### src/rtl/imem_pkg.sv
// Shared constants, mode encoding and byte-to-word index macro for the instruction-memory arbiter.
package imem_pkg;

    localparam int DEFAULT_DEPTH        = 256;
    localparam int DEFAULT_ADDR_W       = 8;
    localparam int DEFAULT_STARVE_LIMIT = 4;

    typedef enum logic [1:0] {
        IDLE = 2'd0,
        LOAD = 2'd1,
        RUN  = 2'd2
    } state_e;

endpackage

`ifndef IMEM_BYTE2WORD
// Word index of a byte address; bits above the memory range and the byte offset are dropped.
`define IMEM_BYTE2WORD(addr, aw) addr[(aw)+1:2]
`endif

### src/rtl/imem_arbiter_if.sv
// Loader, fetch, debug and memory-port signals of the instruction-memory arbiter.
interface imem_arbiter_if #(
    parameter int ADDR_W = imem_pkg::DEFAULT_ADDR_W
);
    logic              load_start;
    logic              load_valid;
    logic [31:0]       load_data;
    logic              load_last;
    logic              load_ready;
    logic              fetch_req;
    logic [31:0]       fetch_addr;
    logic              fetch_grant;
    logic              fetch_valid;
    logic [31:0]       fetch_instr;
    logic              dbg_req;
    logic [31:0]       dbg_addr;
    logic              dbg_grant;
    logic              dbg_valid;
    logic [31:0]       dbg_data;
    logic              mem_we;
    logic [ADDR_W-1:0] mem_addr;
    logic [31:0]       mem_wdata;
    logic [31:0]       mem_rdata;

    modport slave (
        input  load_start, load_valid, load_data, load_last,
        input  fetch_req, fetch_addr, dbg_req, dbg_addr, mem_rdata,
        output load_ready, fetch_grant, fetch_valid, fetch_instr,
        output dbg_grant, dbg_valid, dbg_data, mem_we, mem_addr, mem_wdata
    );

    modport master (
        output load_start, load_valid, load_data, load_last,
        output fetch_req, fetch_addr, dbg_req, dbg_addr, mem_rdata,
        input  load_ready, fetch_grant, fetch_valid, fetch_instr,
        input  dbg_grant, dbg_valid, dbg_data, mem_we, mem_addr, mem_wdata
    );
endinterface

### src/rtl/imem_rr_starve.sv
// Fetch/debug priority picker: fetch wins unless debug has lost STARVE_LIMIT cycles in a row.
module imem_rr_starve import imem_pkg::*; #(
    parameter int STARVE_LIMIT = DEFAULT_STARVE_LIMIT
) (
    input  logic clk,
    input  logic rst_n,
    input  logic en,
    input  logic fetch_req,
    input  logic dbg_req,
    output logic fetch_grant,
    output logic dbg_grant
);
    localparam int CNT_W = $clog2(STARVE_LIMIT + 1);

    logic [CNT_W-1:0] cnt_q, cnt_d;

    // NOTE: every always_comb output gets a default first so no path can infer a latch.
    always_comb begin
        dbg_grant   = en & dbg_req & ((cnt_q == CNT_W'(STARVE_LIMIT)) | ~fetch_req);
        fetch_grant = en & fetch_req & ~dbg_grant;
        cnt_d       = '0;
        if (en && dbg_req && !dbg_grant) cnt_d = cnt_q + 1'b1;
    end

    // NOTE: flops use non-blocking assignments so every register samples pre-edge values.
    always_ff @(posedge clk or negedge rst_n) begin
        if (!rst_n) cnt_q <= '0;
        else        cnt_q <= cnt_d;
    end
endmodule

### src/rtl/imem_arbiter.sv
// Single-port instruction-memory arbiter with IDLE/LOAD/RUN mode FSM.
// Optional debug read port enabled by defining IMEM_DBG_PORT_EN.
module imem_arbiter import imem_pkg::*; #(
    parameter int DEPTH  = DEFAULT_DEPTH,
    parameter int ADDR_W = DEFAULT_ADDR_W
`ifdef IMEM_DBG_PORT_EN
    , parameter int STARVE_LIMIT = DEFAULT_STARVE_LIMIT
`endif
) (
    input  logic           clk,
    input  logic           rst_n,
    imem_arbiter_if.slave  bus,
    output logic           cpu_run,
    output logic           load_overflow
);
    state_e            state_q, state_d;
    logic [ADDR_W-1:0] wptr_q, wptr_d;
    logic [ADDR_W-1:0] mem_addr_q, mem_addr_d;
    logic              overflow_q, overflow_d;
    logic              cpu_run_q, cpu_run_d;
    logic              fetch_valid_q;
    logic [31:0]       fetch_instr_q, fetch_instr_d;
    logic              run, load_acc, fetch_win, dbg_win;
    logic              unused_bits;

    assign run      = (state_q == RUN);
    assign load_acc = (state_q == LOAD) & bus.load_valid;

`ifdef IMEM_DBG_PORT_EN
    imem_rr_starve #(.STARVE_LIMIT(STARVE_LIMIT)) u_pick (
        .clk         (clk),
        .rst_n       (rst_n),
        .en          (run),
        .fetch_req   (bus.fetch_req),
        .dbg_req     (bus.dbg_req),
        .fetch_grant (fetch_win),
        .dbg_grant   (dbg_win)
    );
    assign unused_bits = ^{bus.fetch_addr[31:ADDR_W+2], bus.fetch_addr[1:0],
                           bus.dbg_addr[31:ADDR_W+2], bus.dbg_addr[1:0]};
`else
    assign fetch_win   = run & bus.fetch_req;
    assign dbg_win     = 1'b0;
    assign unused_bits = ^{bus.fetch_addr[31:ADDR_W+2], bus.fetch_addr[1:0],
                           bus.dbg_req, bus.dbg_addr};
`endif

    always_ff @(posedge clk or negedge rst_n) begin
        if (!rst_n) state_q <= IDLE;
        else        state_q <= state_d;
    end

    always_comb begin
        state_d    = state_q;
        wptr_d     = wptr_q;
        overflow_d = overflow_q;
        unique case (state_q)
            IDLE: state_d = IDLE;
            LOAD: begin
                if (load_acc) begin
                    wptr_d = wptr_q + 1'b1;
                    if (bus.load_last) begin
                        state_d = RUN;
                    end else if (wptr_q == ADDR_W'(DEPTH - 1)) begin
                        state_d    = RUN;
                        overflow_d = 1'b1;
                    end
                end
            end
            RUN:     state_d = RUN;
            default: state_d = IDLE;
        endcase
        // A (re)load always restarts the image at word 0, from any mode.
        if (bus.load_start) begin
            state_d = LOAD;
            wptr_d  = '0;
        end
    end

    always_comb begin
        bus.load_ready  = (state_q == LOAD);
        bus.mem_we      = load_acc;
        bus.mem_wdata   = '0;
        bus.fetch_grant = fetch_win;
        bus.dbg_grant   = dbg_win;
        mem_addr_d      = mem_addr_q;
        if (load_acc) begin
            mem_addr_d    = wptr_q;
            bus.mem_wdata = bus.load_data;
        end else if (fetch_win) begin
            mem_addr_d = `IMEM_BYTE2WORD(bus.fetch_addr, ADDR_W);
        end else if (dbg_win) begin
            mem_addr_d = `IMEM_BYTE2WORD(bus.dbg_addr, ADDR_W);
        end
        bus.mem_addr = mem_addr_d;
    end

    // cpu_run rises one cycle into RUN but falls in the very cycle after load_start.
    assign cpu_run_d     = run & (state_d == RUN);
    assign fetch_instr_d = fetch_win ? bus.mem_rdata : fetch_instr_q;

    always_ff @(posedge clk or negedge rst_n) begin
        if (!rst_n) begin
            wptr_q        <= '0;
            mem_addr_q    <= '0;
            overflow_q    <= 1'b0;
            cpu_run_q     <= 1'b0;
            fetch_valid_q <= 1'b0;
            fetch_instr_q <= '0;
        end else begin
            wptr_q        <= wptr_d;
            mem_addr_q    <= mem_addr_d;
            overflow_q    <= overflow_d;
            cpu_run_q     <= cpu_run_d;
            fetch_valid_q <= fetch_win;
            fetch_instr_q <= fetch_instr_d;
        end
    end

    assign cpu_run         = cpu_run_q;
    assign load_overflow   = overflow_q;
    assign bus.fetch_valid = fetch_valid_q;
    assign bus.fetch_instr = fetch_instr_q;

`ifdef IMEM_DBG_PORT_EN
    logic        dbg_valid_q;
    logic [31:0] dbg_data_q, dbg_data_d;

    assign dbg_data_d = dbg_win ? bus.mem_rdata : dbg_data_q;

    always_ff @(posedge clk or negedge rst_n) begin
        if (!rst_n) begin
            dbg_valid_q <= 1'b0;
            dbg_data_q  <= '0;
        end else begin
            dbg_valid_q <= dbg_win;
            dbg_data_q  <= dbg_data_d;
        end
    end

    assign bus.dbg_valid = dbg_valid_q;
    assign bus.dbg_data  = dbg_data_q;
`else
    assign bus.dbg_valid = 1'b0;
    assign bus.dbg_data  = '0;
`endif
endmodule

### src/flat_wrapper.sv
// flat-port wrapper written by rule: the top's interface ports become plain ports
module imem_arbiter_flat import imem_pkg::*;
#(
    parameter int DEPTH  = DEFAULT_DEPTH,
    parameter int ADDR_W = DEFAULT_ADDR_W

)
  (clk, rst_n, cpu_run, load_overflow, bus_load_start, bus_load_valid, bus_load_data, bus_load_last, bus_fetch_req, bus_fetch_addr, bus_dbg_req, bus_dbg_addr, bus_mem_rdata, bus_load_ready, bus_fetch_grant, bus_fetch_valid, bus_fetch_instr, bus_dbg_grant, bus_dbg_valid, bus_dbg_data, bus_mem_we, bus_mem_addr, bus_mem_wdata);
  imem_arbiter_if #(.ADDR_W(ADDR_W)) bus_i ();
  input  logic clk;
  input  logic rst_n;
  output logic cpu_run;
  output logic load_overflow;
  input wire logic [$bits(bus_i.load_start)-1:0] bus_load_start;
  input wire logic [$bits(bus_i.load_valid)-1:0] bus_load_valid;
  input wire logic [$bits(bus_i.load_data)-1:0] bus_load_data;
  input wire logic [$bits(bus_i.load_last)-1:0] bus_load_last;
  input wire logic [$bits(bus_i.fetch_req)-1:0] bus_fetch_req;
  input wire logic [$bits(bus_i.fetch_addr)-1:0] bus_fetch_addr;
  input wire logic [$bits(bus_i.dbg_req)-1:0] bus_dbg_req;
  input wire logic [$bits(bus_i.dbg_addr)-1:0] bus_dbg_addr;
  input wire logic [$bits(bus_i.mem_rdata)-1:0] bus_mem_rdata;
  output wire logic [$bits(bus_i.load_ready)-1:0] bus_load_ready;
  output wire logic [$bits(bus_i.fetch_grant)-1:0] bus_fetch_grant;
  output wire logic [$bits(bus_i.fetch_valid)-1:0] bus_fetch_valid;
  output wire logic [$bits(bus_i.fetch_instr)-1:0] bus_fetch_instr;
  output wire logic [$bits(bus_i.dbg_grant)-1:0] bus_dbg_grant;
  output wire logic [$bits(bus_i.dbg_valid)-1:0] bus_dbg_valid;
  output wire logic [$bits(bus_i.dbg_data)-1:0] bus_dbg_data;
  output wire logic [$bits(bus_i.mem_we)-1:0] bus_mem_we;
  output wire logic [$bits(bus_i.mem_addr)-1:0] bus_mem_addr;
  output wire logic [$bits(bus_i.mem_wdata)-1:0] bus_mem_wdata;
  assign bus_i.load_start = bus_load_start;
  assign bus_i.load_valid = bus_load_valid;
  assign bus_i.load_data = bus_load_data;
  assign bus_i.load_last = bus_load_last;
  assign bus_i.fetch_req = bus_fetch_req;
  assign bus_i.fetch_addr = bus_fetch_addr;
  assign bus_i.dbg_req = bus_dbg_req;
  assign bus_i.dbg_addr = bus_dbg_addr;
  assign bus_i.mem_rdata = bus_mem_rdata;
  assign bus_load_ready = bus_i.load_ready;
  assign bus_fetch_grant = bus_i.fetch_grant;
  assign bus_fetch_valid = bus_i.fetch_valid;
  assign bus_fetch_instr = bus_i.fetch_instr;
  assign bus_dbg_grant = bus_i.dbg_grant;
  assign bus_dbg_valid = bus_i.dbg_valid;
  assign bus_dbg_data = bus_i.dbg_data;
  assign bus_mem_we = bus_i.mem_we;
  assign bus_mem_addr = bus_i.mem_addr;
  assign bus_mem_wdata = bus_i.mem_wdata;
  imem_arbiter #(.DEPTH(DEPTH), .ADDR_W(ADDR_W)) u_core (.clk(clk), .rst_n(rst_n), .bus(bus_i), .cpu_run(cpu_run), .load_overflow(load_overflow));
endmodule
### config.mk
export PLATFORM = asap7
export DESIGN_NAME = imem_arbiter_flat
export DESIGN_NICKNAME = d
export VERILOG_FILES = /design/src/rtl/imem_pkg.sv /design/src/rtl/imem_arbiter_if.sv /design/src/rtl/imem_rr_starve.sv /design/src/rtl/imem_arbiter.sv /design/src/flat_wrapper.sv
export SDC_FILE = /design/constraint.sdc
export NUM_CORES = 1
export LEC_CHECK = 0
export BUFFER_PORTS_ARGS = -buffer_cell BUFx3_ASAP7_75t_R
export CORE_MARGIN = 1.2
export CORE_UTILIZATION = 25
export CORNER = TC
export DETAILED_ROUTE_END_ITERATION = 10
export SKIP_CTS_REPAIR_TIMING = 1
export SLEW_MARGIN = 30
export SYNTH_ARGS = -nofsm -noshare
export SYNTH_HDL_FRONTEND = slang
export SYNTH_SLANG_ARGS = --single-unit
### constraint.sdc
# times in ps, capacitances in fF
create_clock -name clk -period 330 [get_ports clk]
set_clock_uncertainty 20 [all_clocks]
set_input_delay 16.5 -clock clk [delete_from_list [all_inputs] [get_ports clk]]
set_output_delay 16.5 -clock clk [all_outputs]
set_load 1 [all_outputs]
### asap7_excerpts/config.mk
# Excerpt of asap7/config.mk
# The design's config.mk overrides what is set with ?=.
export DONT_USE_CELLS          = *x1p*_ASAP7* *xp*_ASAP7*
export DONT_USE_CELLS          += SDF* ICG*
export PLACE_DENSITY ?= 0.60
export MIN_ROUTING_LAYER       ?= M2
export MIN_CLK_ROUTING_LAYER   ?= M4
export MAX_ROUTING_LAYER       ?= M7
### asap7_excerpts/tech.lef
# Excerpt of asap7/lef/asap7_tech_1x_201209.lef
LAYER M2
  TYPE ROUTING ;
  DIRECTION HORIZONTAL ;
  WIDTH 0.018 ;
  PITCH 0.045 0.036 ;
END M2
LAYER M3
  TYPE ROUTING ;
  DIRECTION VERTICAL ;
  PITCH 0.036 ;
  WIDTH 0.018 ;
END M3
LAYER M4
  TYPE ROUTING ;
  DIRECTION HORIZONTAL ;
  PITCH 0.048 ;
  WIDTH 0.024 ;
END M4
LAYER M5
  TYPE ROUTING ;
  DIRECTION VERTICAL ;
  PITCH 0.048 ;
  WIDTH 0.024 ;
END M5
LAYER M6
  TYPE ROUTING ;
  DIRECTION HORIZONTAL ;
  PITCH 0.064 ;
  WIDTH 0.032 ;
END M6
LAYER M7
  TYPE ROUTING ;
  DIRECTION VERTICAL ;
  PITCH 0.064 ;
  WIDTH 0.032 ;
  TYPE ROUTING ;
  DIRECTION VERTICAL ;
END M7
# Excerpt of asap7/lef/asap7sc7p5t_28_R_1x_220121a.lef
SITE asap7sc7p5t
  CLASS CORE ;
  SIZE 0.054 BY 0.270 ;
END asap7sc7p5t
### asap7_excerpts/setRC.tcl
# Excerpt of asap7/setRC.tcl
# kohm/um and fF/um, for estimates until the routed wires are extracted.
set_layer_rc -layer M2 -resistance 4.62311E-02 -capacitance 1.84542E-01
set_layer_rc -layer M3 -resistance 3.63251E-02 -capacitance 1.53955E-01
set_layer_rc -layer M4 -resistance 2.03083E-02 -capacitance 1.89434E-01
set_layer_rc -layer M5 -resistance 1.93005E-02 -capacitance 1.71593E-01
set_layer_rc -layer M6 -resistance 1.18619E-02 -capacitance 1.76146E-01
set_layer_rc -layer M7 -resistance 1.25311E-02 -capacitance 1.47030E-01
set_wire_rc -signal -resistance 3.23151E-02 -capacitance 1.73323E-01
set_wire_rc -clock -resistance 5.13971E-02 -capacitance 1.44549E-01
### asap7_excerpts/cells.lib
/* Excerpt of the cell library that the flow read, with its values unchanged. It holds, for a
   selection of cell families, the type with the most total area after synthesis (run 1). Some cells
   of the worst setup path after synthesis (run 1) are included. Delay tables are given for some
   arcs of that path. Further tables are examples, with their first few index points only. Units and
   nominal conditions, the same in each file, are given once. Everything else is left out. */
/* asap7/lib/NLDM/asap7sc7p5t_AO_RVT_TT_nldm_211120.lib.gz */
library (asap7sc7p5t_AO_RVT_TT_nldm_211120) {
  delay_model : table_lookup;
  capacitive_load_unit (1,ff);
  leakage_power_unit : "1pW";
  time_unit : "1ps";
  voltage_unit : "1V";
  input_threshold_pct_fall : 50;
  input_threshold_pct_rise : 50;
  nom_temperature : 25;
  nom_voltage : 0.7;
  output_threshold_pct_fall : 50;
  output_threshold_pct_rise : 50;
  slew_lower_threshold_pct_fall : 10;
  slew_lower_threshold_pct_rise : 10;
  slew_upper_threshold_pct_fall : 90;
  slew_upper_threshold_pct_rise : 90;
  operating_conditions (PVT_0P7V_25C) {
    process : 1;
    temperature : 25;
    voltage : 0.7;
  }
  cell (AO21x1_ASAP7_75t_R) {
    area : 0.08748;
    leakage_power () {
      value : 121.333;
    }
    pin (Y) {
      direction : output;
      function : "(A1 * A2) + (B)";
    }
    pin (A1) {
      direction : input;
      capacitance : 0.556025;
    }
    pin (A2) {
      direction : input;
      capacitance : 0.57002;
    }
    pin (B) {
      direction : input;
      capacitance : 0.570737;
    }
  }
}
/* asap7/lib/NLDM/asap7sc7p5t_INVBUF_RVT_TT_nldm_220122.lib.gz */
library (asap7sc7p5t_INVBUF_RVT_TT_nldm_211120) {
  lu_table_template (delay_template_7x7_x1) {
    variable_1 : input_net_transition;
    variable_2 : total_output_net_capacitance;
  }
  cell (BUFx2_ASAP7_75t_R) {
    area : 0.0729;
    leakage_power () {
      value : 136.426;
    }
    pin (Y) {
      direction : output;
      function : "A";
    }
    pin (A) {
      direction : input;
      capacitance : 0.534279;
    }
  }
  cell (BUFx6f_ASAP7_75t_R) {
    area : 0.1458;
    pin (Y) {
      direction : output;
      function : "A";
      timing () {
        related_pin : "A";
        timing_sense : positive_unate;
        timing_type : combinational;
        cell_fall (delay_template_7x7_x1) {
          index_1 ("5, 10, 20, 40, 80, 160, 320");
          index_2 ("2.88, 5.76, 11.52, 23.04, 46.08, 92.16, 184.32");
          values ( \
            "15.8558, 18.1043, 21.8641, 28.5753, 41.4033, 66.7055, 117.228", \
            "17.6858, 19.9362, 23.7036, 30.4251, 43.2495, 68.5685, 119.083", \
            "21.2604, 23.4789, 27.2467, 33.9522, 46.7578, 72.028, 122.543", \
            "27.2737, 29.6023, 33.501, 40.2615, 53.0502, 78.4474, 128.971", \
            "35.5785, 38.1133, 42.1747, 49.1103, 61.9839, 87.2891, 137.748", \
            "46.8189, 49.6562, 54.0969, 61.3466, 74.2953, 99.6163, 150.213", \
            "62.2754, 65.5446, 70.569, 78.3292, 91.6669, 116.761, 167" \
          );
        }
      }
    }
    pin (A) {
      direction : input;
      capacitance : 1.20287;
    }
  }
}
/* asap7/lib/NLDM/asap7sc7p5t_SEQ_RVT_TT_nldm_220123.lib */
library (asap7sc7p5t_SEQ_RVT_TT_nldm_220123) {
  power_lut_template (passive_power_template_7x1) {
    variable_1 : input_transition_time;
  }
  cell (DFFASRHQNx1_ASAP7_75t_R) {
    area : 0.37908;
    leakage_power () {
      value : 288.555;
    }
    pin (QN) {
      direction : output;
      function : "IQN";
    }
    pin (CLK) {
      direction : input;
      capacitance : 0.462899;
      internal_power () {
        when : "(!D * !RESETN * !SETN * !QN)";
        rise_power (passive_power_template_7x1) {
          index_1 ("5, 10");
          values ( \
            "0.267014, 0.264108" \
          );
        }
      }
    }
    pin (D) {
      direction : input;
      capacitance : 0.561679;
    }
    pin (RESETN) {
      direction : input;
      capacitance : 0.73979;
    }
    pin (SETN) {
      direction : input;
      capacitance : 1.07945;
    }
    ff (IQN,IQNN) {
      clear : "!SETN";
      clocked_on : "CLK";
      next_state : "!D";
      preset : "!RESETN";
    }
  }
}
/* asap7/lib/NLDM/asap7sc7p5t_SIMPLE_RVT_TT_nldm_211120.lib.gz */
library (asap7sc7p5t_SIMPLE_RVT_TT_nldm_211120) {
  lu_table_template (delay_template_7x7_x1) {
    variable_1 : input_net_transition;
    variable_2 : total_output_net_capacitance;
  }
  power_lut_template (power_template_7x7_x1) {
    variable_1 : input_transition_time;
    variable_2 : total_output_net_capacitance;
  }
  cell (AND2x2_ASAP7_75t_R) {
    area : 0.08748;
    leakage_power () {
      value : 149.786;
    }
    pin (Y) {
      direction : output;
      function : "(A * B)";
      internal_power () {
        related_pin : "B";
        rise_power (power_template_7x7_x1) {
          index_1 ("5, 10, 20");
          index_2 ("1.44, 2.88");
          values ( \
            "0.175097, 0.183024", \
            "0.171715, 0.179555", \
            "0.165623, 0.170173" \
          );
        }
      }
    }
    pin (A) {
      direction : input;
      capacitance : 0.483326;
    }
    pin (B) {
      direction : input;
      capacitance : 0.526322;
    }
  }
  cell (OR3x1_ASAP7_75t_R) {
    area : 0.08748;
    pin (Y) {
      direction : output;
      function : "(A) + (B) + (C)";
      timing () {
        related_pin : "B";
        timing_sense : positive_unate;
        timing_type : combinational;
        cell_fall (delay_template_7x7_x1) {
          index_1 ("5, 10, 20, 40, 80, 160, 320");
          index_2 ("0.72, 1.44, 2.88, 5.76, 11.52, 23.04, 46.08");
          values ( \
            "27.4302, 31.0292, 36.947, 47.2419, 66.3424, 103.807, 178.462", \
            "28.5706, 32.1562, 38.094, 48.3869, 67.5059, 104.964, 179.622", \
            "30.9661, 34.5532, 40.4876, 50.7821, 69.9154, 107.366, 182.025", \
            "35.4464, 39.0772, 45.0603, 55.3883, 74.5117, 111.955, 186.613", \
            "42.1911, 46.0072, 52.2006, 62.8343, 82.1971, 119.682, 194.327", \
            "52.2049, 56.285, 62.7755, 73.5906, 93.0974, 131.046, 205.641", \
            "67.7803, 72.1708, 79.2073, 90.3937, 110.074, 147.822, 223.104" \
          );
        }
      }
    }
    pin (A) {
      direction : input;
      capacitance : 0.591509;
    }
    pin (B) {
      direction : input;
      capacitance : 0.553062;
    }
    pin (C) {
      direction : input;
      capacitance : 0.553348;
    }
  }
}
# [After elaboration in Yosys (flattened, before gate mapping)]
# Index checks and enable logic that the tools add are counted.
# Widths: inputs -> output; s select.
[classes] add_sub_neg=1 eq_ne=4 n_mux=11 bitwise=4 reduce_logical=4
[ops] op="$mux 8" n=5
[ops] op="$mux 32" n=1
[ops] op="$add 8x1->8 const B" n=1
[ops] op="$eq 8x8->1 const B" n=1
[ops] op="$mux 2" n=4
[ops] op="$eq 2x2->1 const B" n=2
[ops] op="$pmux 2 s2" n=1
[ops] op="$reduce_and 4->1" n=1
[ops] op="$reduce_bool 2->1" n=2
[ops] op="$and 1x1->1" n=3
[ops] op="$eq 2x1->1 const B" n=1
[ops] op="$reduce_and 2->1" n=1
[ops] op="$not 1->1" n=1
[totals] ff_bits=53 in_bits=135 out_inout_bits=112

# [Longest topological paths before layout]
# Gate-level depths: netlist (run 1).
[depth] word_depth=8 ltp_mapped=8 ltp_nobuf=5

# [Least setup slack after synthesis (run 1)]
# Ideal clock, no wire load.
[synth_path] path_type="register to register" start="register u_core.state_q[0]" end="register u_core.mem_addr_q[0]" setup_time_ps=26.9 arrival_time_ps=212.9 slack_ps=70.2 path_stages_with_launch=8 n_path_buf=2 period_less_slack_ps=259.8 path_cell_list="DFFASRHQNx1 INVx2 OR3x1 BUFx6f INVx4 BUFx12f OA211x2 AO21x1"
[synth_between] elab_chain_cells=4
[synth_rtl] item="start, declared" line="imem_arbiter.sv:16" source="state_e state_q, state_d;"
[synth_rtl] item="start signal, assigned" line="imem_arbiter.sv:50" source="else state_q <= state_d;"
[synth_rtl] item="$eq 2x2->1" line="imem_arbiter.sv:26" source="assign run = (state_q == RUN);"
[synth_rtl] item="$and 1x1->1" line="imem_arbiter.sv:42" source="assign fetch_win = run & bus.fetch_req;"
[synth_rtl] item="$mux 8" line="imem_arbiter.sv:90" source="end else if (fetch_win) begin"
[synth_rtl] item="$mux 8 (*)" line="imem_arbiter.sv:87" source="if (load_acc) begin"
[synth_rtl] item="named net bus_mem_addr[0]" line="flat_wrapper.sv:31" source="output wire logic [$bits(bus_i.mem_addr)-1:0] bus_mem_addr;"
[synth_rtl] item="end signal, assigned" line="imem_arbiter.sv:112" source="mem_addr_q <= mem_addr_d;"
[synth_rtl] item="end, declared" line="imem_arbiter.sv:18" source="logic [ADDR_W-1:0] mem_addr_q, mem_addr_d;"
# The timed path passes the listed nets; every way through them passes the cells marked *.
# A chain may end at the register's enable or synchronous reset.

# [Final worst setup path (run 1)]
[layout_path] start="register u_core.state_q[0]" end="output bus_mem_addr[4]"
[layout_between] elab_chain_cells=4
[layout_rtl] item="$eq 2x2->1" line="imem_arbiter.sv:26"
[layout_rtl] item="$and 1x1->1" line="imem_arbiter.sv:42"
[layout_rtl] item="$mux 8" line="imem_arbiter.sv:90"
[layout_rtl] item="$mux 8 (*)" line="imem_arbiter.sv:87"
[layout_rtl] item="end, declared" line="flat_wrapper.sv:31"
# Every way passes the cells marked *; elsewhere a longest branch is shown, timed or not.

# [Use of the excerpt's cells after synthesis (run 1)]
[synth_cell_usage] cell="DFFASRHQNx1" n=53 total_area_um2=20.091
[synth_cell_usage] cell="AND2x2" n=66 total_area_um2=5.774
[synth_cell_usage] cell="BUFx2" n=40 total_area_um2=2.916
[synth_cell_usage] cell="AO21x1" n=27 total_area_um2=2.362
[synth_cell_usage] cell="OR3x1" n=4 total_area_um2=0.350
[synth_cell_usage] cell="BUFx6f" n=2 total_area_um2=0.292
[synth_cell_usage] cell="types not in the excerpt (24)" n=135 total_area_um2=10.993
[synth_cell_usage] cell="total" n=327 total_area_um2=42.778

# [Cell delays on the worst setup path before layout (run 1)]
# Ideal clock, no wire load.
[synth_launch] path_type="register to register" launch_clock_arrival_ps=0.0
[synth_path_arcs] cell="DFFASRHQNx1" pins="CLK to QN" edge_in_out="rise to rise" input_transition_ps=0.0 fanout=7 output_load_fF=4.92 cell_delay_ps=73.3 out_arrival_ps=73.3
[synth_path_arcs] cell="INVx2" pins="A to Y" edge_in_out="rise to fall" input_transition_ps=56.3 fanout=2 output_load_fF=1.18 cell_delay_ps=13.2 out_arrival_ps=86.5
[synth_path_arcs] cell="OR3x1" pins="B to Y" edge_in_out="fall to fall" input_transition_ps=15.1 fanout=1 output_load_fF=1.20 cell_delay_ps=32.2 out_arrival_ps=118.6
[synth_path_arcs] cell="BUFx6f" pins="A to Y" edge_in_out="fall to fall" input_transition_ps=15.5 fanout=8 output_load_fF=6.11 cell_delay_ps=22.1 out_arrival_ps=140.8
[synth_path_arcs] cell="INVx4" pins="A to Y" edge_in_out="fall to rise" input_transition_ps=11.7 fanout=3 output_load_fF=3.98 cell_delay_ps=10.0 out_arrival_ps=150.8
[synth_path_arcs] cell="BUFx12f" pins="A to Y" edge_in_out="rise to rise" input_transition_ps=11.9 fanout=10 output_load_fF=7.29 cell_delay_ps=18.3 out_arrival_ps=169.1
[synth_path_arcs] cell="OA211x2" pins="A2 to Y" edge_in_out="rise to rise" input_transition_ps=10.6 fanout=1 output_load_fF=0.56 cell_delay_ps=24.6 out_arrival_ps=193.7
[synth_path_arcs] cell="AO21x1" pins="B to Y" edge_in_out="rise to rise" input_transition_ps=10.6 fanout=2 output_load_fF=1.56 cell_delay_ps=19.3 out_arrival_ps=212.9
[synth_capture] arrival_time_ps=212.9 required_ps=283.1 slack_ps=70.2

==> out/results.txt, run 1 <==
CTS tree: done
CP Data Required Time: 294 ps
minimum clock period: 339 ps
r2r worst-path depth: 6
Buf/Inv on CP: 4
WP data arrival: 303 ps
grt total ovfl: 0
Routed WL per cell: 1.78 um
final setup fails: 14
die height: 15.5 um
detailed-route via count: 3955
most common cell after layout, fill and taps aside: BUFx3
leakage power: 63.6 nW
Yosys top cell by area: DFFASRHQNx1
Syn Inst Count: 327
final WL: 1330 um
WP depth: 7
overall power: 546 uW
CP max-delay cell: DFFASRHQNx1
setup_tns: -45.3 ps
delay-heaviest family, CP: buffers and inverters
Slew Viols, Final: 0
crit end category: output pin
WHS: 3.47 ps
ANT nets after route: 0
Max-Cap Viols: 0
Initial Util: 25.9%
Ant. Diodes: 0
area share of the largest cell type after synthesis: 47.0%
critical path type: flop to output pin
Worst IR Drop VDD: 1890 uV
RSZ-0062 raised after global routing: yes
Via density: 5.29
# rows: 47
Nets: 788
I/O Pins: 247
largest net degree at the start of global routing: 54
DR pass1 iterations: 3
crit-path max FO: 6
vias in the first global route: 3343
count of different cell masters after synthesis: 30
Pwr per Cell Area: 7720 mW/mm^2
pre-CTS WS: 18.9 ps
fraction of layout cells with a size suffix above 1: 61.0%
status: finished with violations
synthesis-to-finish area growth: 65.1%
Slew Limit Headroom: 70.1%
Synth warnings: 1
Synth Register Bits: 53
first-pass GRT wire length: 1740 um
die width: 15.5 um
Synth Cell Area: 42.8 sq um
commonest cells after routing, fill and taps aside: BUFx3 (163), BUFx2 (101), AND2x2 (58)
placed cell areas: 59.2 sq um
Num CTS Buffers: 5
period utilization: 103%
Synth area leaders: DFFASRHQNx1 (47%), AND2x2 (13%), BUFx2 (6.8%)
Clock Pin Slew Worst Setup and Hold Paths: 27 ps
Setup WS post-layout: -9.07 ps
DRC viols: 0
core area: 165 sq um
worst min path class: primary input to flop
die area: 240 sq um
clock latency on the worst-skew pair: 60 ps
RD Place Congestion: 0.548
most used cell, CP: BUFx3
Min-Delay Path Depth: 4
clk sinks: 53
Fin. Hold Viols: 0
failing checks: setup timing
total track usage: 5.70%
maximum clock frequency: 2.95 GHz
critical-path cell list: BUFx3, OR3x2, BUFx6f, INVx6, AND2x4, AO21x1, BUFx3
number of H-tree levels: 2
design area: 70.6 sq um
Worst-Margin Slew: 95.5 ps
Clock Tree Buf Depth: 2
worst stage delay on the critical path: 72 ps
Synth Area per Inst: 0.131 sq um
sequential area share after synthesis: 47.0%
detailed placement HPWL: 902 um
port bufs: 155
DRT iter0 DRCs: 52
CTS root buf: BUFx4
CP startpoint kind: flop
==> final timing paths <==
| path | start | endpoint | slack [ps] |
|---|---|---|---|
| setup / recovery | u_core.state_q[0] | bus_mem_addr[4] | -9 |
| hold / removal | bus_fetch_addr[4] | u_core.mem_addr_q[2] | 3 |
| setup reg to reg | u_core.state_q[1] | u_core.bus.fetch_instr[22] | 25 |
| hold reg to reg | u_core.bus.fetch_instr[25] | u_core.bus.fetch_instr[25] | 49 |
| max in group asynchronous | rst_n | u_core.bus.fetch_instr[10] | 237 |
| min in group asynchronous | rst_n | u_core.bus.fetch_instr[21] | 13 |
==> worst register-to-register path: cells and delay by family, from the launching register on <==
kind                   cells  stage delay, ps
and+or+nand+nor            2              91
buffers and inverters      3              83
DFF                        1              77
AOI/OAI and AO/OA          1              16
==> synth_stat cells <==
library cell	count
AND3x1	3
OR2x2	4
NAND2x1	7
OA211x2	2
AND2x4	1
DFFASRHQNx1	53
BUFx6f	2
OR3x1	4
AND2x2	66
XNOR2x2	4
INVx2	2
BUFx3	5
OR4x1	10
INVx4	2
INVx1	52
OA21x2	14
AND4x1	3
NOR3x1	1
BUFx12f	2
BUFx4f	1
AOI21x1	2
NOR2x1	3
OAI21x1	2
TIEHIx1	1
BUFx2	40
OR5x1	1
AO21x2	10
TIELOx1	1
AO21x1	27
AND5x1	2
==> power by group <==
group | total [mW] | switching (mW) | internal (mW)
sequential | 0.210 | 0.0120 | 0.198
combinational | 0.236 | 0.0962 | 0.139
clock | 0.101 | 0.0586 | 0.0419
total | 0.546 | 0.167 | 0.379
==> per-stage QoR <==
step,util [%],std cells
floorplan,-,412
global placement,35.8,618
detailed placement,35.8,618
CTS,36.3,626
global route,42.8,748
finish,42.8,748
==> sequential cells by signal (all words and copies together), names as in the netlist <==
register	cells
u_core.load_overflow	1
u_core.wptr_q	8
u_core.bus.fetch_valid	1
u_core.cpu_run	1
u_core.bus.fetch_instr	32
u_core.mem_addr_q	8
u_core.state_q	2
==> kinds of logic (layout without fill, tap and decap cells) <==
family | after synthesis | after routing | share of synthesized area, %
buf+inv | 106 | 348 | 16.0
simple gates | 105 | 105 | 22.4
compound gates | 57 | 57 | 12.9
flops | 53 | 53 | 47.0
xor+xnor | 4 | 4 | 1.50
other cells | 2 | 87 | 0.204
==> layout make-up <==
class,instances,area (sq um)
Tap cell,94,2.74
Tie cell,87,3.81
Timing Repair Buffer,276,23.5
Fill cell,847,94.5
Inverter,56,2.62
Sequential cell,53,20.1
Clock inverter,1,0.0729
Timing Repair inverter,8,0.758
Clock buffer,7,0.758
Multi-Input combinational cell,166,16.2
==> metal layers <==
| layer | routed length [um] | vias up | share of wire (%) | global-route usage [%] |
|---|---|---|---|---|
| M6 | 0 | 0 | 0 | 0 |
| M4 | 107 | 149 | 8.0 | 2.72 |
| M3 | 652 | 267 | 49 | 10.7 |
| M1 | - | 1539 | - | - |
| M2 | 449 | 1998 | 34 | 11.2 |
| M5 | 122 | 2 | 9.2 | 3.55 |
| M7 | 0 | - | 0 | 0 |
Power figures use the tool's default switching activity.
==> run 2: changes to the inputs <==
--- a/config.mk
+++ b/config.mk
@@ -7,9 +7,10 @@
 export LEC_CHECK = 0
 export BUFFER_PORTS_ARGS = -buffer_cell BUFx3_ASAP7_75t_R
 export CORE_MARGIN = 1.2
-export CORE_UTILIZATION = 25
+export CORE_UTILIZATION = 35
 export CORNER = TC
 export DETAILED_ROUTE_END_ITERATION = 10
+export PLACE_DENSITY = 0.7
 export SKIP_CTS_REPAIR_TIMING = 1
 export SLEW_MARGIN = 30
 export SYNTH_ARGS = -nofsm -noshare
==> run 2 against run 1 <==
  * The run still ends with setup timing unresolved
  * Utilization up 15 points
  * Clock power down 5%
  * Via count down 0.61%
  * First-iteration DRC count up 31%
  * Maximum frequency up 2.1%
  * Worst hold slack worse by 2.6 ps
  * Sequential cell count unchanged
  * Critical path depth down 2
  * Final cell count down 4.1%
  * Sequential share of layout area up 1.1 points
  * Routed wire length down 5.1%
  * Count of clock-buffer cells in the layout down 2
  * Largest power group unchanged
==> out/results.txt, run 2 (synthesis gave the netlist of run 1 again) <==
# rows: 40 (was 47)
crit end category: output pin (unchanged)
WP data arrival: 296 ps (was 303 ps)
clk sinks: 53 (unchanged)
grt total ovfl: 0 (unchanged)
period utilization: 101% (was 103%)
WHS: 0.822 ps (was 3.47 ps)
multi-input logic area: 15.9 sq um (was 16.2 sq um)
Worst IR Drop VDD: 5240 uV (was 1890 uV)
core area: 118 sq um (was 165 sq um)
CP Data Required Time: 294 ps (about the same)
minimum clock period: 332 ps (was 339 ps)
worst min path class: primary input to flop (unchanged)
synthesis-to-finish area growth: 59.1% (was 65.1%)
Worst-Margin Slew: 85.4 ps (was 95.5 ps)
port bufs: 155 (unchanged)
RD Place Congestion: 0.573 (was 0.548)
DRT iter0 DRCs: 68 (was 52)
critical-path cell list: INVx1, OR3x2, OA211x2, AO21x1, BUFx3 (was BUFx3, OR3x2, BUFx6f, INVx6, AND2x4, AO21x1, BUFx3)
wire length on M3: 573 um (was 652 um)
placed cell areas: 58.7 sq um (was 59.2 sq um)
detailed-route via count: 3931 (was 3955)
filler instances: 655 (was 847)
CP max-delay cell: DFFASRHQNx1 (unchanged)
ANT nets after route: 0 (unchanged)
CTS tree: done (unchanged)
M4 Wirelength: 155 um (was 107 um)
maximum clock frequency: 3.01 GHz (was 2.95 GHz)
critical path type: flop to output pin (unchanged)
I/O Pins: 247 (unchanged)
delay-heaviest family, CP: compound AO/OA/AOI/OAI gates (was buffers and inverters)
leakage power: 59.6 nW (was 63.6 nW)
Fin. Hold Viols: 0 (unchanged)
Slew Limit Headroom: 73.3% (was 70.1%)
Slew Viols, Final: 0 (unchanged)
Largest register FFs: 32 (unchanged)
detailed placement HPWL: 886 um (was 902 um)
# placed instances: 603 (was 618)
final setup fails: 4 (was 14)
CP startpoint kind: flop (unchanged)
register area: 20.1 sq um (unchanged)
failing checks: setup timing (unchanged)
first-pass GRT wire length: 1680 um (was 1740 um)
Initial Util: 36.1% (was 25.9%)
fraction of layout cells with a size suffix above 1: 60.0% (was 61.0%)
DR pass1 iterations: 4 (was 3)
commonest cells after routing, fill and taps aside: BUFx3 (173), BUFx2 (83), AND2x2 (66) (was BUFx3 (163), BUFx2 (101), AND2x2 (58))
setup_tns: -5.92 ps (was -45.3 ps)
total track usage: 7.20% (was 5.70%)
Max-Cap Viols: 0 (unchanged)
clock latency on the worst-skew pair: 58 ps (was 60 ps)
most common cell after layout, fill and taps aside: BUFx3 (unchanged)
DRC viols: 0 (unchanged)
Ant. Diodes: 0 (unchanged)
status: finished with violations (unchanged)
Via density: 5.48 (was 5.29)
overall power: 535 uW (was 546 uW)
CTS root buf: BUFx4 (unchanged)
number of H-tree levels: 2 (unchanged)
Clock Tree Buf Depth: 2 (unchanged)
Nets: 771 (was 788)
worst stage delay on the critical path: 69 ps (was 72 ps)
fin util: 57.5% (was 42.8%)
Num CTS Buffers: 5 (unchanged)
die width: 13.5 um (was 15.5 um)
die height: 13.5 um (was 15.5 um)
design area: 68.1 sq um (was 70.6 sq um)
Clock Pin Slew Worst Setup and Hold Paths: 30 ps (was 27 ps)
die area: 181 sq um (was 240 sq um)
M2 WL: 419 um (was 449 um)
pre-CTS WS: 3.97 ps (was 18.9 ps)
fin cells: 717 (was 748)
vias in the first global route: 3254 (was 3343)
Pwr per Cell Area: 7860 mW/mm^2 (was 7720 mW/mm^2)
RSZ-0062 raised after global routing: yes (unchanged)
final WL: 1260 um (was 1330 um)
Buf/Inv on CP: 2 (was 4)
largest net degree at the start of global routing: 54 (unchanged)
Setup WS post-layout: -2.14 ps (was -9.07 ps)
Routed WL per cell: 1.76 um (was 1.78 um)
crit-path max FO: 5 (was 6)
[run 2: cell count changes in the layout (fill, tap and decap cells not counted), sizes merged]
cell / previous run / this run
BUF: 283 / 267
INV: 65 / 63
OR3: 4 / 5
[run 2: power by group]
group          switching, mW  leakage [nW]  internal [mW]
registers             0.0122          8.65          0.197
logic                 0.0928          50.1          0.137
clock network         0.0632         0.904         0.0324
[run 2: routing by layer]
| layer | vias to the layer above | track usage, % | share of wire, % |
|---|---|---|---|
| M5 | 0 | 4.61 | 9.1 |
| M1 | 1507 | - | - |
| M6 | 0 | 0 | 0 |
| M7 | - | 0 | 0 |
| M4 | 124 | 3.45 | 12 |
| M2 | 1992 | 15.5 | 33 |
| M3 | 308 | 12.4 | 45 |
[run 2: final timing paths]
path | start | to | slack, ps | cells past startpoint
setup / recovery | u_core.state_q[1] | bus_mem_addr[6] | -2 | 5
hold reg to reg | u_core.load_overflow | u_core.load_overflow | 34 | 1
hold / removal | bus_load_valid | u_core.state_q[0] | 0.8 | 5
max in group asynchronous | rst_n | u_core.bus.fetch_instr[19] | 235 | 6
setup reg to reg | u_core.state_q[1] | u_core.bus.fetch_instr[29] | 17 | 7
min in group asynchronous | rst_n | u_core.bus.fetch_instr[2] | 16 | 6
[run 2: cell type report]
| type | count | share of cell area [%] |
|---|---|---|
| Clock inverter | 3 | 0.386 |
| Tap cell | 80 | 3.43 |
| Tie cell | 87 | 5.59 |
| Clock buffer | 5 | 0.750 |
| Timing Repair inverter | 4 | 0.471 |
| Multi-Input combinational cell | 167 | 23.4 |
| Sequential cell | 53 | 29.5 |
| Timing Repair Buffer | 262 | 32.6 |
| Inverter | 56 | 3.86 |
[run 2: worst min-delay path: stages]
cell    delay, ps
BUFx2          13
BUFx3          17
INVx1          13
AO21x1         20
AO21x1         19
==> run 3: changes to the inputs <==
--- a/config.mk
+++ b/config.mk
@@ -10,6 +10,7 @@
 export CORE_UTILIZATION = 35
 export CORNER = TC
 export DETAILED_ROUTE_END_ITERATION = 10
+export MAX_ROUTING_LAYER = M5
 export PLACE_DENSITY = 0.7
 export SKIP_CTS_REPAIR_TIMING = 1
 export SLEW_MARGIN = 30
==> run 3 against run 2 <==
  * The run still ends with setup timing unresolved
  * Critical path type unchanged
  * Design area shrank 0.47%
  * Sequential share of layout area grew 0.14 points
  * Die area is the same
  * Non-clock buffer count grew 1
  * Sequential power is essentially flat
  * Utilization shrank 0.27 points
  * Maximum frequency is essentially flat
  * First-iteration DRC count shrank 72%
  * Combinational power shrank 2%
  * Sequential cell count is the same
  * Routed wire length shrank 1.1%
  * Setup slack lost 0.10 ps
==> out/results.txt, run 3 (synthesis gave the netlist of run 1 again) <==
placed cell areas: 58.7 sq um (unchanged)
number of H-tree levels: 2 (unchanged)
Hold Startpoint: bus_load_last (was bus_load_valid)
# rows: 40 (unchanged)
leakage power: 59.1 nW (was 59.6 nW)
CTS root buf: BUFx4 (unchanged)
Switch Pwr: 167 uW (was 168 uW)
Fin. Hold Viols: 0 (unchanged)
GR M4 Demand/Resource: 3.12% (was 3.45%)
die width: 13.5 um (unchanged)
CTS tree: done (unchanged)
grt M3 use: 12.0% (was 12.4%)
commonest cells after routing, fill and taps aside: BUFx3 (174), BUFx2 (85), AND2x2 (66) (was BUFx3 (173), BUFx2 (83), AND2x2 (66))
Top Usage Layer GRT: M2 (unchanged)
Num CTS Buffers: 5 (unchanged)
# placed instances: 603 (unchanged)
crit end category: output pin (unchanged)
I/O Pins: 247 (unchanged)
detailed placement HPWL: 886 um (unchanged)
DR pass1 iterations: 4 (unchanged)
Sw Ratio: 31.5% (was 31.4%)
critical path type: flop to output pin (unchanged)
Max-Cap Viols: 0 (unchanged)
Min-Delay Path Depth: 6 (was 5)
WP data arrival: 296 ps (about the same)
RSZ-0062 raised after global routing: yes (unchanged)
Nets: 771 (unchanged)
total track usage: 9.36% (was 7.20%)
sequential share of power: 39.4% (was 39.2%)
cell-internal power: 364 uW (was 367 uW)
port bufs: 155 (unchanged)
overall power: 532 uW (was 535 uW)
worst min path class: primary input to flop (unchanged)
Slew Viols, Final: 0 (unchanged)
final setup fails: 4 (unchanged)
die area: 181 sq um (unchanged)
Slew Limit Headroom: 66.7% (was 73.3%)
crit-path max FO: 5 (unchanged)
WHS: 1.06 ps (was 0.822 ps)
detailed-route via count: 3929 (was 3931)
largest net degree at the start of global routing: 54 (unchanged)
final WL: 1250 um (was 1260 um)
clock latency on the worst-skew pair: 59 ps (was 58 ps)
Setup WS post-layout: -2.24 ps (was -2.14 ps)
Comb power frac: 42.6% (was 42.9%)
die height: 13.5 um (unchanged)
Routed WL per cell: 1.74 um (was 1.76 um)
DRC viols: 0 (unchanged)
pre-CTS WS: 3.88 ps (was 3.97 ps)
Pwr per Cell Area: 7850 mW/mm^2 (was 7860 mW/mm^2)
Clock Tree Buf Depth: 2 (unchanged)
maximum clock frequency: 3.01 GHz (about the same)
fin cells: 717 (unchanged)
ANT nets after route: 0 (unchanged)
CP startpoint kind: flop (unchanged)
r2r worst-path depth: 7 (unchanged)
DRT iter0 DRCs: 19 (was 68)
synthesis-to-finish area growth: 58.4% (was 59.1%)
RR Endpoint: u_core.bus.fetch_instr[29] (unchanged)
most common cell after layout, fill and taps aside: BUFx3 (unchanged)
M2 usage: 15.6% (was 15.5%)
design area: 67.8 sq um (was 68.1 sq um)
clk sinks: 53 (unchanged)
Reg2Reg Launch Point: u_core.state_q[1] (unchanged)
failing checks: setup timing (unchanged)
Ant. Diodes: 0 (unchanged)
status: finished with violations (unchanged)
RD Place Congestion: 0.587 (was 0.573)
CP Data Required Time: 294 ps (about the same)
Via density: 5.48 (about the same)
Initial Util: 36.1% (unchanged)
period utilization: 101% (about the same)
Clock Pin Slew Worst Setup and Hold Paths: 30 ps (about the same)
Clk pwr share: 18.0% (was 17.9%)
Worst-Margin Slew: 107 ps (was 85.4 ps)
Hold Crit Endpoint: u_core.load_overflow (was u_core.state_q[0])
fraction of layout cells with a size suffix above 1: 59.8% (was 60.0%)
minimum clock period: 332 ps (about the same)
core area: 118 sq um (unchanged)
fin util: 57.2% (was 57.5%)
vias in the first global route: 3277 (was 3254)
first-pass GRT wire length: 1680 um (about the same)
Largest register FFs: 32 (unchanged)
setup_tns: -8.48 ps (was -5.92 ps)
reg2reg setup slack: 17 ps (about the same)
Worst IR Drop VDD: 5250 uV (was 5240 uV)
grt total ovfl: 0 (unchanged)
[run 3: worst max path at each step]
stage                            from                   end  slack, ps  depth (start not counted)
global placement    u_core.state_q[0]       bus_mem_addr[6]          6                          6
detailed placement  u_core.state_q[0]       bus_mem_addr[6]          4                          6
floorplan           u_core.state_q[0]  u_core.mem_addr_q[0]         70                          7
finish              u_core.state_q[1]       bus_mem_addr[0]         -2                          5
global route        u_core.state_q[1]       bus_mem_addr[5]        -12                          6
CTS                 u_core.state_q[0]       bus_mem_addr[6]        -67                          6
[run 3: layout make-up]
cell class / count / area [sq um]
clock buffer: 5 / 0.510
clock inverter: 3 / 0.262
fill: 652 / 50.6
inverter: 56 / 2.61
multi-input combinational: 167 / 15.9
sequential: 53 / 20.1
tap: 80 / 2.33
tie: 87 / 3.81
timing repair buffer: 263 / 22.0
timing repair inverter: 3 / 0.248
[run 3: power by group through the flow]
stage / Sequential (mW) / Combinational (mW) / Clock [mW]
2_1_floorplan: 0.213 / 0.107 / 0
5_1_grt: 0.211 / 0.239 / 0.104
3_5_place_dp: 0.215 / 0.201 / 0
3_3_place_gp: 0.214 / 0.200 / 0
4_1_cts: 0.210 / 0.202 / 0.0996
6_report: 0.210 / 0.226 / 0.0959
[run 3: routing by layer]
metal | vias to the layer above | wire length (um)
M7 | - | 0
M6 | 0 | 0
M5 | 0 | 126
M4 | 126 | 138
M3 | 302 | 553
M2 | 1994 | 431
M1 | 1507 | -
[run 3: worst max-delay path, stage by stage (launching register included)]
cell         delay, ps
DFFASRHQNx1         70
INVx1               20
OR3x2               53
OA211x2             47
AO21x1              26
BUFx3               20
